### src/rtl/ops_pkg.sv
// Shared types for the operations stream arbiter: opcode encoding, arbiter
// state encoding and the opcode clean-up helper.
package ops_pkg;

    typedef enum logic [2:0] {
        ADD  = 3'b000,
        MUL  = 3'b001,
        MIN  = 3'b010,
        MAX  = 3'b011,
        MEAN = 3'b100,
        AND  = 3'b101,
        PASS = 3'b111
    } op_e;

    typedef enum logic [1:0] {
        IDLE,
        SETUP,
        SEND,
        DRAIN
    } arb_state_e;

    localparam logic [2:0] OP_INVALID = 3'b110;

    // The undefined encoding is steered to pass-through so the reduction unit
    // never sees an opcode it cannot decode.
    function automatic logic [2:0] op_sanitize(input logic [2:0] op);
        logic [2:0] res;
        if (op == OP_INVALID) begin
            res = PASS;
        end else begin
            res = op;
        end
        return res;
    endfunction

endpackage

### src/rtl/rr_arbiter.sv
// Combinational round-robin picker: scans the request vector starting one
// slot after the previous owner and returns the first hit as one-hot + index.
module rr_arbiter #(
    parameter int unsigned R = 2
) (
    input  logic [R-1:0]         i_req,
    input  logic [$clog2(R)-1:0] i_last,
    output logic [R-1:0]         o_gnt,
    output logic [$clog2(R)-1:0] o_idx
);

    localparam int unsigned IW = $clog2(R);

    logic [IW-1:0] w_k;

    // First requester found after i_last (wrapping) wins.
    always_comb begin
        o_gnt = '0;
        o_idx = '0;
        w_k   = '0;
        for (int unsigned i = 1; i <= R; i++) begin
            w_k = IW'((32'(i_last) + i) % R);
            if (o_gnt == '0 && i_req[w_k]) begin
                o_gnt[w_k] = 1'b1;
                o_idx      = w_k;
            end
        end
    end

endmodule

### src/rtl/ops_stream_arbiter.sv
// Packet-level round-robin arbiter in front of a single `operations` unit.
// A granted requester keeps opSelect/inputSelect locked from SETUP until its
// result stream has drained; results are steered back to that requester only.
// Optional watchdog: define OPS_ARB_WATCHDOG_EN to build the stall counter.
module ops_stream_arbiter
    import ops_pkg::*;
#(
    parameter int unsigned N       = 4,
    parameter int unsigned P       = 1,
    parameter int unsigned R       = 2,
    parameter int unsigned TIMEOUT = 1024
) (
    input  logic                   aclk,
    input  logic                   aresetn,
    input  logic [R*16*P*N-1:0]    req_idata,
    input  logic [R-1:0]           req_ivalid,
    input  logic [R-1:0]           req_istart,
    input  logic [R-1:0]           req_ilast,
    output logic [R-1:0]           req_iready,
    input  logic [3*R-1:0]         req_op,
    input  logic [N*R-1:0]         req_sel,
    output logic [16*P-1:0]        rsp_odata,
    output logic [R-1:0]           rsp_ovalid,
    input  logic [R-1:0]           rsp_oready,
    output logic                   rsp_ostart,
    output logic                   rsp_olast,
    output logic [2:0]             op_opSelect,
    output logic [N-1:0]           op_inputSelect,
    output logic [16*P*N-1:0]      op_idata,
    output logic                   op_ivalid,
    output logic                   op_istart,
    output logic                   op_ilast,
    input  logic                   op_iready,
    input  logic [16*P-1:0]        op_odata,
    input  logic                   op_ovalid,
    input  logic                   op_ostart,
    input  logic                   op_olast,
    output logic                   op_oready,
    output logic [$clog2(R)-1:0]   grant_id,
    output logic                   busy,
    output logic                   err
);

    localparam int unsigned GW = $clog2(R);
    localparam int unsigned DW = 16 * P * N;

    arb_state_e    r_state, w_state_d;
    logic [GW-1:0] r_last_grant;
    logic [GW-1:0] r_grant_id;
    logic [2:0]    r_op_sel;
    logic [N-1:0]  r_in_sel;
    logic          r_olast_seen;

    logic [R-1:0]  w_elig;
    logic [R-1:0]  w_gnt_oh;
    logic [GW-1:0] w_gnt_idx;
    logic          w_grant;
    logic          w_done;
    logic          w_olast_set;

`ifdef OPS_ARB_WATCHDOG_EN
    localparam int unsigned WdW = $clog2(TIMEOUT + 1);
    logic [WdW-1:0] r_wd_cnt;
    logic           r_err;
    logic           w_any_hs;
    logic           w_wd_hit;
`endif

    // Only a packet head may win arbitration; mid-packet beats never do.
    assign w_elig = req_ivalid & req_istart;

    rr_arbiter #(
        .R (R)
    ) u_rr (
        .i_req  (w_elig),
        .i_last (r_last_grant),
        .o_gnt  (w_gnt_oh),
        .o_idx  (w_gnt_idx)
    );

    // Zero-latency data paths; qualifiers are gated by the FSM below.
    assign op_idata       = req_idata[32'(r_grant_id)*DW +: DW];
    assign rsp_odata      = op_odata;
    assign rsp_ostart     = op_ostart;
    assign rsp_olast      = op_olast;
    assign op_opSelect    = r_op_sel;
    assign op_inputSelect = r_in_sel;
    assign grant_id       = r_grant_id;
    assign busy           = (r_state != IDLE);

    // Next state plus per-state steering of handshakes to the owner.
    always_comb begin
        w_state_d   = r_state;
        op_ivalid   = 1'b0;
        op_istart   = 1'b0;
        op_ilast    = 1'b0;
        op_oready   = 1'b0;
        req_iready  = '0;
        rsp_ovalid  = '0;
        w_grant     = 1'b0;
        w_done      = 1'b0;
        w_olast_set = 1'b0;
`ifdef OPS_ARB_WATCHDOG_EN
        w_any_hs    = 1'b0;
        w_wd_hit    = 1'b0;
`endif
        unique case (r_state)
            IDLE: begin
                // Drop any stray result beats while nobody owns the unit.
                op_oready = 1'b1;
                if (w_gnt_oh != '0) begin
                    w_grant   = 1'b1;
                    w_state_d = SETUP;
                end
            end
            SETUP: begin
                // Gives the registered opSelect mux inside `operations` a cycle.
                w_state_d = SEND;
            end
            SEND: begin
                op_ivalid              = req_ivalid[r_grant_id];
                op_istart              = req_istart[r_grant_id];
                op_ilast               = req_ilast[r_grant_id];
                req_iready[r_grant_id] = op_iready;
                rsp_ovalid[r_grant_id] = op_ovalid;
                op_oready              = rsp_oready[r_grant_id];
                if (op_ovalid && rsp_oready[r_grant_id] && op_olast) begin
                    w_olast_set = 1'b1;
                end
                if (req_ivalid[r_grant_id] && op_iready && req_ilast[r_grant_id]) begin
                    w_state_d = DRAIN;
                end
`ifdef OPS_ARB_WATCHDOG_EN
                w_any_hs = (req_ivalid[r_grant_id] & op_iready) |
                           (op_ovalid & rsp_oready[r_grant_id]);
`endif
            end
            DRAIN: begin
                if (r_olast_seen) begin
                    w_state_d = IDLE;
                    w_done    = 1'b1;
                end else begin
                    rsp_ovalid[r_grant_id] = op_ovalid;
                    op_oready              = rsp_oready[r_grant_id];
                    if (op_ovalid && rsp_oready[r_grant_id] && op_olast) begin
                        w_state_d = IDLE;
                        w_done    = 1'b1;
                    end
`ifdef OPS_ARB_WATCHDOG_EN
                    w_any_hs = op_ovalid & rsp_oready[r_grant_id];
`endif
                end
            end
            default: w_state_d = IDLE;
        endcase
`ifdef OPS_ARB_WATCHDOG_EN
        if ((r_state == SEND || r_state == DRAIN) && !w_any_hs && !w_done &&
            r_wd_cnt == WdW'(TIMEOUT - 1)) begin
            w_wd_hit  = 1'b1;
            w_state_d = IDLE;
            w_done    = 1'b1;
        end
`endif
    end

    // State register.
    always_ff @(posedge aclk or negedge aresetn) begin
        if (!aresetn) begin
            r_state <= IDLE;
        end else begin
            r_state <= w_state_d;
        end
    end

    // Grant context: locked at grant time, held until the packet retires.
    always_ff @(posedge aclk or negedge aresetn) begin
        if (!aresetn) begin
            r_grant_id <= '0;
            r_op_sel   <= 3'b000;
            r_in_sel   <= '0;
        end else if (w_grant) begin
            r_grant_id <= w_gnt_idx;
            r_op_sel   <= op_sanitize(req_op[3*w_gnt_idx +: 3]);
            r_in_sel   <= req_sel[N*w_gnt_idx +: N];
        end
    end

    // Remembers a result olast that finished before the input side did.
    always_ff @(posedge aclk or negedge aresetn) begin
        if (!aresetn) begin
            r_olast_seen <= 1'b0;
        end else if (w_grant) begin
            r_olast_seen <= 1'b0;
        end else if (w_olast_set) begin
            r_olast_seen <= 1'b1;
        end
    end

    // Round-robin pointer; reset value makes requester 0 win first.
    always_ff @(posedge aclk or negedge aresetn) begin
        if (!aresetn) begin
            r_last_grant <= GW'(R - 1);
        end else if (w_done) begin
            r_last_grant <= r_grant_id;
        end
    end

`ifdef OPS_ARB_WATCHDOG_EN
    // Stall counter: any handshake in either direction proves progress.
    always_ff @(posedge aclk or negedge aresetn) begin
        if (!aresetn) begin
            r_wd_cnt <= '0;
            r_err    <= 1'b0;
        end else begin
            r_err <= w_wd_hit;
            if ((r_state == SEND || r_state == DRAIN) && !w_any_hs && !w_done) begin
                r_wd_cnt <= r_wd_cnt + 1'b1;
            end else begin
                r_wd_cnt <= '0;
            end
        end
    end

    assign err = r_err;
`else
    assign err = 1'b0;
`endif

endmodule
### config.mk
export PLATFORM = ihp-sg13g2
export DESIGN_NAME = ops_stream_arbiter
export DESIGN_NICKNAME = d
export VERILOG_FILES = /design/src/rtl/ops_pkg.sv /design/src/rtl/rr_arbiter.sv /design/src/rtl/ops_stream_arbiter.sv
export SDC_FILE = /design/constraint.sdc
export NUM_CORES = 1
export LEC_CHECK = 0
export ABC_AREA = 1
export ABC_CLOCK_PERIOD_IN_PS = 1200
export BUFFER_PORTS_ARGS = -buffer_cell sg13g2_buf_2
export CAP_MARGIN = 20
export CORE_MARGIN = 24
export CORE_UTILIZATION = 32
export CTS_CLUSTER_DIAMETER = 50
export DETAILED_ROUTE_END_ITERATION = 16
export PLACE_DENSITY = 0.89
export SLEW_MARGIN = 40
export SYNTH_ARGS = -nofsm -noshare
export SYNTH_HDL_FRONTEND = slang
export SYNTH_SLANG_ARGS = --single-unit
### constraint.sdc
create_clock -name aclk -period 1.2 [get_ports aclk]
set_clock_uncertainty 0.1 [all_clocks]
set_input_delay 0.12 -clock aclk [delete_from_list [all_inputs] [get_ports aclk]]
set_output_delay 0.12 -clock aclk [all_outputs]
set_load 0.005 [all_outputs]
### ihp-sg13g2_excerpts/config.mk
# From ihp-sg13g2/config.mk (excerpt)
# The design's config.mk overrides what is set with ?=.
export DONT_USE_CELLS += \
sg13g2_lgcp_1 \
sg13g2_sighold \
sg13g2_slgcp_1 \
sg13g2_dfrbp_2
export CORE_MARGIN ?= 17.5
export PLACE_DENSITY ?= 0.65
export MIN_ROUTING_LAYER    ?= Metal2
export MAX_ROUTING_LAYER    ?= Metal5
### ihp-sg13g2_excerpts/tech.lef
# From ihp-sg13g2/lef/sg13g2_tech.lef (excerpt)
LAYER Metal2
  TYPE ROUTING ;
  DIRECTION VERTICAL ;
  PITCH 0.48 ;
  WIDTH 0.20 ;
END Metal2
LAYER Metal3
  TYPE ROUTING ;
  DIRECTION HORIZONTAL ;
  PITCH 0.42 ;
  WIDTH 0.20 ;
END Metal3
LAYER Metal4
  TYPE ROUTING ;
  DIRECTION VERTICAL ;
  PITCH 0.48 ;
  WIDTH 0.20 ;
END Metal4
LAYER Metal5
  TYPE ROUTING ;
  DIRECTION HORIZONTAL ;
  PITCH 0.42 ;
  WIDTH 0.20 ;
END Metal5
# From ihp-sg13g2/lef/sg13g2_stdcell.lef (excerpt)
SITE CoreSite
  CLASS CORE ;
  SIZE 0.48 BY 3.78 ;
END CoreSite
### ihp-sg13g2_excerpts/setRC.tcl
# From ihp-sg13g2/setRC.tcl (excerpt)
# kohm/um and pF/um, for estimates until the routed wires are extracted.
set_layer_rc -layer Metal2 -resistance 2.53519E-03 -capacitance 1.69121E-04
set_layer_rc -layer Metal3 -resistance 1.54329E-03 -capacitance 1.82832E-04
set_layer_rc -layer Metal4 -resistance 6.31424E-04 -capacitance 1.66454E-04
set_layer_rc -layer Metal5 -resistance 6.84051E-04 -capacitance 8.57431E-05
set_wire_rc -signal -resistance 2.07259E-03 -capacitance 1.73072E-04
set_wire_rc -clock -resistance 2.48603E-03 -capacitance 1.44812E-04
### ihp-sg13g2_excerpts/cells.lib
/* Excerpt of the cell library that the flow read, with its values unchanged. It holds, for a
   selection of cell families, the type with the most total area after synthesis of run 1. It also
   covers part of the worst setup path after layout of run 1. Some of that path's arcs have their
   delay table, with only the index points near the path's slews and loads. Where several tables fit
   an arc's edges, the slowest sets its delay; tables that set no delay on this path are left out.
   Further tables are examples, with their first few index points only. Everything else is left out.
   */
/* ihp-sg13g2/lib/sg13g2_stdcell_typ_1p20V_25C.lib */
library (sg13g2_stdcell_typ_1p20V_25C) {
  delay_model : table_lookup;
  capacitive_load_unit (1,pf);
  leakage_power_unit : "1pW";
  time_unit : "1ns";
  voltage_unit : "1V";
  input_threshold_pct_fall : 50;
  input_threshold_pct_rise : 50;
  nom_temperature : 25;
  nom_voltage : 1.2;
  output_threshold_pct_fall : 50;
  output_threshold_pct_rise : 50;
  slew_lower_threshold_pct_fall : 20;
  slew_lower_threshold_pct_rise : 20;
  slew_upper_threshold_pct_fall : 80;
  slew_upper_threshold_pct_rise : 80;
  operating_conditions (sg13g2_stdcell_typ_1p20V_25C) {
    process : 1;
    temperature : 25;
    voltage : 1.2;
  }
  power_lut_template (POWER_7x7ds1) {
    variable_1 : input_transition_time;
    variable_2 : total_output_net_capacitance;
  }
  lu_table_template (TIMING_DELAY_7x7ds1) {
    variable_1 : input_net_transition;
    variable_2 : total_output_net_capacitance;
  }
  cell (sg13g2_buf_1) {
    area : 7.2576;
    cell_leakage_power : 110.317;
    pin (X) {
      direction : "output";
      function : "A";
    }
    pin (A) {
      direction : "input";
      capacitance : 0.00226339;
    }
  }
  cell (sg13g2_buf_2) {
    area : 9.072;
    pin (X) {
      direction : "output";
      function : "A";
      timing () {
        related_pin : "A";
        timing_sense : positive_unate;
        timing_type : combinational;
        cell_rise (TIMING_DELAY_7x7ds1) {
          index_1 ("0.0186, 0.0966");
          index_2 ("0.001, 0.0468");
          values ( \
            "0.0560683, 0.126202", \
            "0.0935084, 0.164723" \
          );
        }
      }
    }
    pin (A) {
      direction : "input";
      capacitance : 0.00261926;
    }
  }
  cell (sg13g2_buf_4) {
    area : 14.5152;
    pin (X) {
      direction : "output";
      function : "A";
      timing () {
        related_pin : "A";
        timing_sense : positive_unate;
        timing_type : combinational;
        cell_rise (TIMING_DELAY_7x7ds1) {
          index_1 ("0.0186, 0.0966, 0.174");
          index_2 ("0.001, 0.0936, 0.156");
          values ( \
            "0.0708627, 0.146472, 0.190494", \
            "0.112562, 0.189354, 0.233147", \
            "0.142069, 0.221334, 0.264958" \
          );
        }
      }
    }
    pin (A) {
      direction : "input";
      capacitance : 0.00370215;
    }
  }
  cell (sg13g2_dfrbpq_1) {
    area : 48.9888;
    cell_leakage_power : 510.516;
    pin (Q) {
      direction : "output";
      function : "IQ";
    }
    pin (CLK) {
      direction : "input";
      capacitance : 0.00276968;
    }
    pin (D) {
      direction : "input";
      capacitance : 0.00141962;
    }
    pin (RESET_B) {
      direction : "input";
      capacitance : 0.00508666;
    }
    ff (IQ,IQN) {
      clear : "RESET_B'";
      clocked_on : "CLK";
      next_state : "D";
    }
  }
  cell (sg13g2_dfrbpq_2) {
    area : 50.8032;
    pin (Q) {
      direction : "output";
      function : "IQ";
      timing () {
        related_pin : "CLK";
        timing_sense : non_unate;
        timing_type : rising_edge;
        cell_rise (TIMING_DELAY_7x7ds1) {
          index_1 ("0.0186, 0.0966, 0.174");
          index_2 ("0.001, 0.0468");
          values ( \
            "0.167479, 0.239245", \
            "0.205028, 0.276785", \
            "0.230715, 0.302456" \
          );
        }
      }
    }
    pin (CLK) {
      direction : "input";
      capacitance : 0.00277906;
    }
    pin (D) {
      direction : "input";
      capacitance : 0.00142328;
    }
    pin (RESET_B) {
      direction : "input";
      capacitance : 0.00513072;
    }
    ff (IQ,IQN) {
      clear : "RESET_B'";
      clocked_on : "CLK";
      next_state : "D";
    }
  }
  cell (sg13g2_mux2_1) {
    area : 18.144;
    cell_leakage_power : 246.339;
    pin (X) {
      direction : "output";
      function : "(!S*A0)+(S*A1)";
      timing () {
        related_pin : "S";
        timing_sense : negative_unate;
        timing_type : combinational;
        when : "(A0 * !A1)";
        cell_fall (TIMING_DELAY_7x7ds1) {
          index_1 ("0.0186, 0.0966, 0.174");
          index_2 ("0.001, 0.0234");
          values ( \
            "0.138607, 0.204684", \
            "0.171992, 0.237997", \
            "0.193266, 0.259153" \
          );
        }
      }
      internal_power () {
        related_pin : "S";
        rise_power (POWER_7x7ds1) {
          index_1 ("0.0186, 0.0966, 0.174");
          index_2 ("0.001, 0.0234, 0.039");
          values ( \
            "0.00907677, 0.00945737, 0.00948487", \
            "0.00898543, 0.00934673, 0.00940513", \
            "0.00895423, 0.00924473, 0.00930633" \
          );
        }
      }
    }
    pin (A0) {
      direction : "input";
      capacitance : 0.00278055;
    }
    pin (A1) {
      direction : "input";
      capacitance : 0.00288461;
    }
    pin (S) {
      direction : "input";
      capacitance : 0.00505031;
    }
  }
  cell (sg13g2_nand2_2) {
    area : 10.8864;
    cell_leakage_power : 160.595;
    pin (Y) {
      direction : "output";
      function : "!(A*B)";
    }
    pin (A) {
      direction : "input";
      capacitance : 0.00559162;
    }
    pin (B) {
      direction : "input";
      capacitance : 0.00571313;
    }
  }
}
# Word level (Yosys, flattened, before mapping)
# Cells that the tools add are included.
# word_totals
output_inout_bits	100
inputBits	172
register_bits	12
# classes
n_eq_ne	7
bitwise_logic	4
mul	1
order_cmp	6
n_mux	44
shift	3
n_addsub	2
reduce_logical	14
# op_table
cell	count
indexed part select 128 x 8 -> 64 bit	1
2-to-1 mux 1 bit	29
2-to-1 mux 2 bit	8
logical AND 1 bit	8
case mux 2 bit (4 select lines)	1
indexed part select 8 x 4 -> 4 bit	1
AND 2 bit	3
less-than comparator 1 x 2 -> 1 bit, second input constant	3
nonzero test 2 bit	3
indexed part select 6 x 4 -> 3 bit	1
== test 2 bit, second input constant	2
zero test 2 bit	2
!= test 2 bit, second input constant	2
case mux 2 bit (2 select lines)	1
demux 1 bit (select 1 bit)	3
== test 3 bit, second input constant	1
greater-or-equal comparator 1 bit, second input constant	3
multiplier 2 x 1 -> 3 bit, first input constant	1
2-to-1 mux 3 bit	1
!= test 3 bit, second input constant	1
case mux 1 bit (3 select lines)	1
AND reduction 3 bit	1
adder 1 bit, second input constant	2
== test 2 x 1 -> 1 bit, second input constant	1
OR 2 bit	1

# Longest topological paths before layout
# Gate-level depths: netlist of run 1.
# depth
depth_word	13
ltp_mapped	8
ltp_nobuf	7

# Hierarchy
# From an unflattened synthesis of run 1, not the netlist that was laid out.
# unflattened
cells_unflattened	194
area_unflattened_um2	2894.0
# by_module_without_submodules
mod	area_per_inst_um2	n_inst	seq_area_each_um2	cells_each
ops_stream_arbiter	2832.3	1	587.9	188
rr_arbiter	61.7	1	0.0	6

# Worst setup path after synthesis of run 1
# Ideal clock, no wire load.
# synth_timing
path_type	reg2out
startpoint	register r_grant_id, in the netlist grant_id
endpoint	output port op_idata[47]
n_path_buf	3
arrival_time_ps	649
required_time_ps	980
path_slack_ps	331
stages_incl_launch_ff	5
path_cell_list	dfrbpq_1 > buf_8 > buf_8 > buf_4 > mux2_1
# synth_between
elab_chain_cells	1
# synth_rtl
item	line_no	rtl
start, declared	ops_stream_arbiter.sv:49	logic [GW-1:0] r_grant_id;
start signal, assigned	ops_stream_arbiter.sv:182	r_grant_id <= w_gnt_idx;
indexed part select 128 x 8 -> 64 bit	ops_stream_arbiter.sv:82	assign op_idata = req_idata[32'(r_grant_id)*DW +: DW];
end, declared	ops_stream_arbiter.sv:29	output logic [16*P*N-1:0] op_idata,
# No other way between the ends.

# Worst setup path in the final report of run 1
# layout_timing
startpoint	register r_grant_id, in the netlist grant_id
endpoint	output port op_idata[57]
# The elaborated chain is that of the path after synthesis.

# The excerpt's cells in the synthesized netlist of run 1
# synth_cell_usage
cell	count	area_um2
mux2_1	66	1197.5
dfrbpq_1	12	587.9
buf_1	19	137.9
nand2_2	10	108.9
buf_4	4	58.1
buf_2	4	36.3
other types (17)	73	640.3
total	188	2766.8

# Cell delays on the worst setup path of the routed design of run 1
# Loads are pin plus wire capacitance. Wire resistance can move a delay away from a plain table lookup.
# layout_path_start
path_type	reg2out
launch_clk_at_ns	0.1671
# layout_arcs
cell	arc	edge_in_out	input_wire_delay_ns	input_transition_ns	fanout	output_load_pF	arc_delay_ns	out_arrival_ns
dfrbpq_2	CLK to Q	rise to rise	0.0000	0.0412	8	0.0354	0.2319	0.3990
buf_2	A to X	rise to rise	0.0007	0.0822	5	0.0390	0.1452	0.5448
buf_4	A to X	rise to rise	0.0003	0.0888	6	0.0385	0.1394	0.6845
mux2_1	S to X	rise to fall	0.0001	0.0550	1	0.0060	0.1690	0.8535
buf_2	A to X	fall to fall	0.0001	0.0423	1	0.0143	0.0899	0.9435
# layout_path_end
arrival_time_ns	0.9438
required_time_ns	0.9800
path_slack_ns	0.0362

==> results of run 1 <==
## cells in the final DEF (no fill, tap or decap), drive strengths merged
| master | instances |
|---|---|
| o21ai | 9 |
| nor2 | 10 |
| inv | 15 |
| tielo | 1 |
| mux2 | 66 |
| nand2b | 3 |
| buf | 255 |
| nor2b | 1 |
| a21o | 1 |
| a22oi | 4 |
| nand2 | 20 |
| nand3 | 8 |
| a21oi | 8 |
| dfrbpq | 12 |
| nor3 | 1 |
## cells by family (layout without fill, tap and decap cells)
family          after synthesis  count (layout)  synth area share (%)
compound gates               22              22                  7.80
buf+inv                      44             270                  13.3
flops                        12              12                  21.2
mux                          66              66                  43.3
other cells                   1               1                 0.262
simple gates                 43              43                  14.1
## worst max path at each step
stage,from,to,slack [ns],cells past startpoint
global route,grant_id,op_idata[37],-0.03,3
detailed placement,r_last_grant,op_opSelect[0],0.14,7
finish,grant_id,op_idata[57],0.04,4
floorplan,grant_id,op_idata[47],0.33,4
CTS,grant_id,op_idata[10],0.009,4
global placement,grant_id,op_idata[10],0.18,4
## synth_stat cells
master and instances:
nand2b_1 1, nor2_2 1, buf_8 2, buf_2 4
a21oi_1 7, inv_1 11, nand3_1 8, nand2_1 10
buf_1 19, nand2b_2 2, buf_4 4, o21ai_1 9
dfrbpq_1 12, nand2_2 10, nor2_1 9, a21o_1 1
mux2_1 66, nor2b_2 1, a22oi_1 4, a21oi_2 1
nor3_1 1, inv_2 4, tielo 1
## per-stage QoR
stage,TNS [ns],hold WS (ns)
after floorplan,0,0.117
after global placement,0,0.140
after detailed placement,0,0.140
after CTS,0,0.0229
after global routing,-0.205,0.0413
final,0,0.0317
## worst max-delay path, delay by kind of cell (launching register included)
family | cells | cell delay, ns
buffers and inverters | 3 | 0.38
flip-flops | 1 | 0.23
multiplexers | 1 | 0.17
## state kept, by name, summed over array words and instances, names as in the netlist
signal and count:
op_opSelect 3, grant_id 1, op_inputSelect 4, r_last_grant 1
r_olast_seen 1, r_state 2
## power breakdown
| part | total [mW] | internal, mW | switching [mW] |
|---|---|---|---|
| Combinational | 2.29 | 1.35 | 0.948 |
| Sequential | 0.871 | 0.787 | 0.0836 |
| Clock | 0.172 | 0.0919 | 0.0797 |
| Total | 3.34 | 2.23 | 1.11 |
## layout make-up
class / count / area share, %
timing repair buffer: 252 / 47.8
multi-input combinational: 131 / 37.1
tie: 1 / 0.149
inverter: 15 / 1.83
clock buffer: 3 / 0.897
sequential: 12 / 12.1
## metal layers
metal | share of wire (%) | vias up | global-route usage (%)
Metal1 | - | 1089 | -
Metal2 | 50 | 984 | 22.0
Metal3 | 49 | 52 | 15.9
Metal4 | 1.8 | 0 | 0.0468
Metal5 | 0 | - | 0
==> flow_metrics.tcl, run 1 <==
set metrics [dict create \
    outcome "complete, no violations" \
    cts_made_buffers 3 \
    routed_via_density 5.13 \
    wl_metal4_um 266 \
    slew_violations 0 \
    timing.rr.end "op_opSelect[0]" \
    crit_path_cell_trace "buf_2, buf_4, mux2_1, buf_2" \
    synth_seq_cells 12 \
    synth_cells 188 \
    min_period_over_period_pct 97.0 \
    well_tap_count 0 \
    wl_metal3_mm 7.15 \
    syn_nets 360 \
    yosysUniqueCellTypes 23 \
    design.core.area_um2 8050 \
    grt.overflow.total 0 \
    initial_core_util_pct 34.4 \
    grt_pass1_vias 2149 \
    multi_input_area_um2 1800 \
    ir_worst_vdd_v 0.00932 \
    first_pass_iters 4 \
    r2r_slack_ns 0.13 \
    drive_above_1_share_pct 64.5 \
    fin_crit_ns 1.16 \
    hpwl_mm 13.7 \
    metal2_length_mm 7.28 \
    synth_top_area_cell "mux2_1" \
    antenna_cells 0 \
    num-fill-cells 437 \
    clkTransAtPathRegs_ns 0.04 \
    fin_ws_ns 0.0362 \
    track_usage_pct 9.33 \
    clock_sink_count 12 \
    regArea_um2 590 \
    power_density_nw_per_um2 687 \
    synth.area.top_cells "mux2_1 (43%), dfrbpq_1 (21%), buf_1 (5.0%)" \
    dp_slack_ns 0.137 \
    ios 272 \
    tightest_slew_ns 0.247 \
    cts_hold_buf 0 \
    die_width_um 141 \
    crit_path_start_kind "register" \
    antenna_found_initial 0 \
    yosysWarnings 1 \
    drt_iter0_markers 148 \
    num_rows 23 \
    cts_root_buffer "buf_4" \
    grt_max_degree 9 \
    dp.cells 411 \
    cp.required_ns 0.98 \
    cts_setup_buffers 0 \
    layout.nets 588 \
    drv_fanout 0 \
    worstReg2RegStart "r_last_grant" \
    clk_latency_ns 0.17 \
    setup_violations 0 \
    maxCapViolations 0 \
    crit_path_frequent_cell "buf_2" \
    syn_to_final_growth_pct 75.5 \
    cpPeakStageDelay_ns 0.23 \
    postPlaceCellArea_um2 4790 \
    routabilityCongestion 0.709 \
    final_cells 414 \
    drtAntennaViolNets 0 \
    fp.dieH_um 141 \
    slew_headroom_pct 90.1 \
    worst-path-max-fanout 8 \
    tritoncts "built" \
    final-hold-violation-count 0 \
    avgRoutedWirePerCell_um 35.5 \
    crit_arrival_ns 0.94 \
    reg2regPathDepth 7 \
    final_area_um2 4860 \
    hold_start "req_sel[5]" \
    power_leakage_nw 243 \
    fmax_mhz 859 \
    holdPathStages 3 \
    cts_resized 1 \
    min_path_type "primary input to register" \
    netlist.area_leader.share_pct 43.3 \
    wl_mm 14.7 \
    portBuffers 236 \
    rsz0062_at_grt "true" \
    clk_path_buf_depth 2 \
    post-route-util_pct 60.3 \
    crit_path_end_kind "output port" \
    syn_area_um2 2770 \
    crit_slowest_cell "dfrbpq_2" \
    ys_seq_area_share_pct 21.2 \
    crit_type "register to output port" \
    grt_pass1_wl_mm 19.2 \
    htree_levels 1 \
    vias 2125 \
    hold_end "op_inputSelect[1]" \
    die_area_um2 19900 \
    syn_avg_cell_area_um2 14.7 \
    total_power_mw 3.34 \
    drc 0 \
]
(Power assumes the default switching activity.)
==> run 2, diff against run 1 <==
ABC_CLOCK_PERIOD_IN_PS = 1300   (was 1200)
clock period = 1.3 ns   (was 1.2 ns; I/O delays follow)
==> run 2 against run 1 <==
  * Largest cell class unchanged
  * Count of clock-buffer cells in the layout unchanged
  * Critical path depth unchanged
  * Sequential cell count stayed put
  * Final cell count rose by 0.97%
  * Sequential power shrank 8.4%
  * Clock power decreased by 6%
  * Highest routed layer unchanged
  * Total power shrank 6.9%
  * Wire length rose by 3.2%
  * Sequential share of layout area is essentially flat
==> flow_metrics.tcl, run 2 (same netlist as run 1, synthesis figures left out) <==
set metrics [dict create \
    num-fill-cells 450 \
    first_pass_iters 4 \
    total_power_mw 3.11 \
    clk_latency_ns 0.17 \
    mostFrequentLayoutCell "buf_2" \
    die_area_um2 19900 \
    final_cells 418 \
    fin_ws_ns 0.0816 \
    grt_pass1_vias 2165 \
    regArea_um2 590 \
    fmax_mhz 821 \
    vias 2155 \
    cts_made_buffers 3 \
    ios 272 \
    routabilityCongestion 0.706 \
    final-hold-violation-count 0 \
    grt_pass1_wl_mm 19.9 \
    initial_core_util_pct 34.4 \
    grt.overflow.total 0 \
    layout.nets 592 \
    routed_via_density 5.16 \
    post-route-util_pct 60.5 \
    fin_tns_setup_ns 0 \
    dp.cells 416 \
    die_width_um 141 \
    metal2_length_mm 7.66 \
    drt_iter0_markers 158 \
    clock_sink_count 12 \
    crit_type "register to output port" \
    antenna_cells 0 \
    crit_arrival_ns 0.99 \
    dp_slack_ns -0.110 \
    fin_crit_ns 1.22 \
    cpPeakStageDelay_ns 0.22 \
    drc 0 \
    slew_headroom_pct 90.2 \
    layout_common_cells "buf_2 (241), mux2_1 (66), inv_1 (11), dfrbpq_1 (11), buf_1 (11)" \
    largest_reg_flops 4 \
    cts_hold_buf 0 \
    multi_input_area_um2 1800 \
    outcome "complete, no violations" \
    cts_root_buffer "buf_4" \
    syn_to_final_growth_pct 76.2 \
    crit_slowest_cell "dfrbpq_2" \
    min_period_over_period_pct 93.7 \
    clk_path_buf_depth 2 \
    wl_mm 15.2 \
    portBuffers 236 \
    postPlaceCellArea_um2 4810 \
    worst-path-max-fanout 8 \
    antenna_found_initial 0 \
    rsz0062_at_grt "false" \
    final_area_um2 4880 \
    htree_levels 1 \
    maxCapViolations 0 \
    grt_max_degree 9 \
    wl_metal4_um 354 \
    crit_path_cell_trace "buf_2, buf_2, mux2_1, buf_2" \
    clkTransAtPathRegs_ns 0.04 \
    slew_violations 0 \
    drive_above_1_share_pct 64.1 \
    num_rows 23 \
    hpwl_mm 14.2 \
    well_tap_count 0 \
    fp.dieH_um 141 \
    crit_path_frequent_cell "buf_2" \
    avgRoutedWirePerCell_um 36.3 \
    tritoncts "built" \
    power_leakage_nw 238 \
    crit_path_end_kind "output port" \
    cp.required_ns 1.07 \
    ir_worst_vdd_v 0.00879 \
    wl_metal3_mm 7.16 \
    tightest_slew_ns 0.246 \
    cts_setup_buffers 0 \
    drtAntennaViolNets 0 \
    whs_ns 0.0375 \
    min_path_type "primary input to register" \
    drv_fanout 0 \
    track_usage_pct 9.69 \
    crit_path_start_kind "register" \
    power_density_nw_per_um2 637 \
    design.core.area_um2 8050 \
    setup_violations 0 \
]
[run 2: changes by cell type in the layout (fill, tap and decap cells not counted)]
cell and delta:
buf_2 +3, buf_4 -2, buf_1 +3
[run 2: final cells by class]
cell class,count,area share [%]
multi-input cells,131,37.0
tie cells,1,0.149
repair buffers,256,48.0
inverters,15,1.82
flip-flops and latches,12,12.1
clock buffers,3,0.893
[run 2: layer usage]
layer | GRT usage (%) | vias to the layer above | share of wire, %
Metal1 | - | 1093 | -
Metal4 | 0.0701 | 0 | 2.3
Metal3 | 16.1 | 58 | 47
Metal2 | 23.4 | 1004 | 50
Metal5 | 0 | - | 0
[run 2: worst paths after layout]
path	from	endpoint	slack, ns	cells after the start
max	grant_id	op_idata[22]	0.08	4
min	req_sel[5]	op_inputSelect[1]	0.04	3
min in group asynchronous	aresetn	op_opSelect[0]	0.09	1
max reg2reg	r_last_grant	op_opSelect[0]	0.23	7
min reg2reg	op_inputSelect[3]	op_inputSelect[3]	0.20	2
max in group asynchronous	aresetn	r_state[1]	0.77	2
[run 2: critical path: cells and delay by family (launching register included)]
family	cells	cell delay [ns]
buffers and inverters	3	0.40
DFF	1	0.22
muxes	1	0.20
[run 2: timing repair]
action / CTS / global route
pin swaps: 0 / 0
gates resized for setup: 7 / 1
endpoints found under the setup margin: 29 / 2
[run 2: where the power goes]
part,internal (mW),switching (mW)
Clock,0.0849,0.0769
Sequential,0.726,0.0720
Combinational,1.25,0.900
Total,2.06,1.05
==> run 3, diff against run 2 <==
--- a/config.mk
+++ b/config.mk
@@ -11,8 +11,8 @@
 export CAP_MARGIN = 20
 export CORE_MARGIN = 24
-export CORE_UTILIZATION = 32
+export CORE_UTILIZATION = 25
 export CTS_CLUSTER_DIAMETER = 50
 export DETAILED_ROUTE_END_ITERATION = 16
-export PLACE_DENSITY = 0.89
+export PLACE_DENSITY = 0.74
 export SLEW_MARGIN = 40
 export SYNTH_ARGS = -nofsm -noshare
==> constraint.sdc (replaced) <==
create_clock -name aclk -period 1.3 [get_ports aclk]
set_clock_uncertainty 0.1 [all_clocks]
set_input_delay 0.065 -clock aclk [delete_from_list [all_inputs] [get_ports aclk]]
set_output_delay 0.065 -clock aclk [all_outputs]
set_load 0.005 [all_outputs]
==> run 3 against run 2 <==
  * Highest routed layer unchanged
  * Via count is 3.8% lower
  * Core utilization down 14 points
  * Largest cell class unchanged
  * First-iteration DRC count fell by 58%
  * Total power fell by 1.2%
  * Combinational power shrank 2%
==> flow_metrics.tcl, run 3 (same netlist as run 1, synthesis figures left out) <==
set metrics [dict create \
    outcome "complete, no violations" \
    worst-path-max-fanout 8 \
    grt_max_degree 9 \
    crit_type "register to output port" \
    routabilityCongestion 0.667 \
    die_area_um2 23500 \
    largest_reg_flops 4 \
    setup_violations 0 \
    ir_worst_vdd_v 0.00712 \
    ios 272 \
    drtAntennaViolNets 0 \
    cts_setup_buffers 0 \
    antenna_found_initial 0 \
    drv_fanout 0 \
    antenna_cells 0 \
    cts_root_buffer "buf_4" \
    tritoncts "built" \
    well_tap_count 0 \
    maxCapViolations 0 \
    num_rows 27 \
    final-hold-violation-count 0 \
    layout.nets 598 \
    drt_iter0_markers 66 \
    vias 2073 \
    rsz0062_at_grt "false" \
    fin_ws_ns 0.0965 \
    grt_pass1_vias 2247 \
    clk_path_buf_depth 2 \
    mostFrequentLayoutCell "buf_2" \
    drc 0 \
    hpwl_mm 13.1 \
    routed_via_density 4.89 \
    initial_core_util_pct 25.8 \
    grt.overflow.total 0 \
    design.core.area_um2 10700 \
    clk_latency_ns 0.17 \
    crit_arrival_ns 1.04 \
    power_density_nw_per_um2 618 \
    fin_tns_setup_ns 0 \
    tightest_slew_ns 0.221 \
    crit_path_start_kind "register" \
    slew_violations 0 \
    first_pass_iters 4 \
    htree_levels 1 \
    portBuffers 236 \
    min_path_type "primary input to register" \
    grt_pass1_wl_mm 19.3 \
    power_leakage_nw 393 \
    dp_slack_ns 0.0233 \
    crit_path_end_kind "output port" \
    drive_above_1_share_pct 62.7 \
    syn_to_final_growth_pct 79.6 \
    wl_mm 14.2 \
    cp.required_ns 1.13 \
    clkTransAtPathRegs_ns 0.05 \
    track_usage_pct 7.63 \
    fmax_mhz 831 \
    avgRoutedWirePerCell_um 33.6 \
    die_width_um 153 \
    slew_headroom_pct 91.2 \
    cts_made_buffers 3 \
    min_period_over_period_pct 92.6 \
    layout_common_cells "buf_2 (239), mux2_1 (66), buf_1 (12)" \
    fin_crit_ns 1.20 \
    clock_sink_count 12 \
    fp.dieH_um 153 \
]
-- run 3: cell types whose count changed in the layout (fill, tap and decap cells not counted) --
cell / change
buf_8: -1
buf_1: +1
buf_4: +1
dlygate4sd3_1: +7
buf_2: -2
-- run 3: timing repair --
action | CTS | global route
hold buffers | 7 | 0
resized for setup | 9 | 1
setup endpoints to repair | 39 | 35
endpoints found under the hold margin | 4 | 0
cloned | 0 | 0
-- run 3: routing by layer --
layer	vias to the layer above	routed length [µm]	part of all wire [%]	track usage, %
Metal2	956	7870	55	18.6
Metal1	1107	-	-	-
Metal4	0	30	0.21	0
Metal5	-	0	0	0
Metal3	10	6350	45	12.6
-- run 3: power breakdown --
group | internal [mW] | switching [mW]
combinational | 1.24 | 0.869
sequential | 0.726 | 0.0753
clock | 0.0850 | 0.0791
-- run 3: critical path, stage by stage, from the launching register on --
cell      delay, ns
dfrbpq_2       0.23
buf_8          0.09
buf_2          0.12
buf_2          0.14
mux2_1         0.18
buf_2          0.09
-- run 3: final timing paths --
| kind | start | endpoint | slack, ns | depth (start not counted) |
|---|---|---|---|---|
| max | grant_id | op_idata[44] | 0.1 | 5 |
| min | req_sel[1] | op_inputSelect[1] | 0.009 | 3 |
| max reg2reg | r_last_grant | op_opSelect[0] | 0.24 | 7 |
| min reg2reg | op_inputSelect[3] | op_inputSelect[3] | 0.21 | 2 |
| max in group asynchronous | aresetn | op_opSelect[0] | 0.81 | 2 |
| min in group asynchronous | aresetn | grant_id | 0.02 | 1 |
-- run 3: area by class of cell --
cell class,instances,area (µm²)
inverter,15,88.9
tie,1,7.26
multi-input combinational,131,1800
fill,689,5760
clock buffer,3,43.5
sequential,12,590
timing repair buffer,262,2440
-- run 3: stage by stage --
stage | instance area (µm²) | cells | utilization [%] | hold WS (ns) | power, mW
after floorplan | 2770 | 188 | - | 0.0620 | 1.96
final | 4970 | 424 | 46.3 | 0.00884 | 3.07
after CTS | 4970 | 424 | 46.3 | 0.00406 | 3.10
after global placement | 4770 | 412 | 44.4 | 0.0300 | 2.82
after global routing | 4970 | 424 | 46.3 | 0.0152 | 3.28
after detailed placement | 4780 | 414 | 44.6 | 0.0300 | 2.88
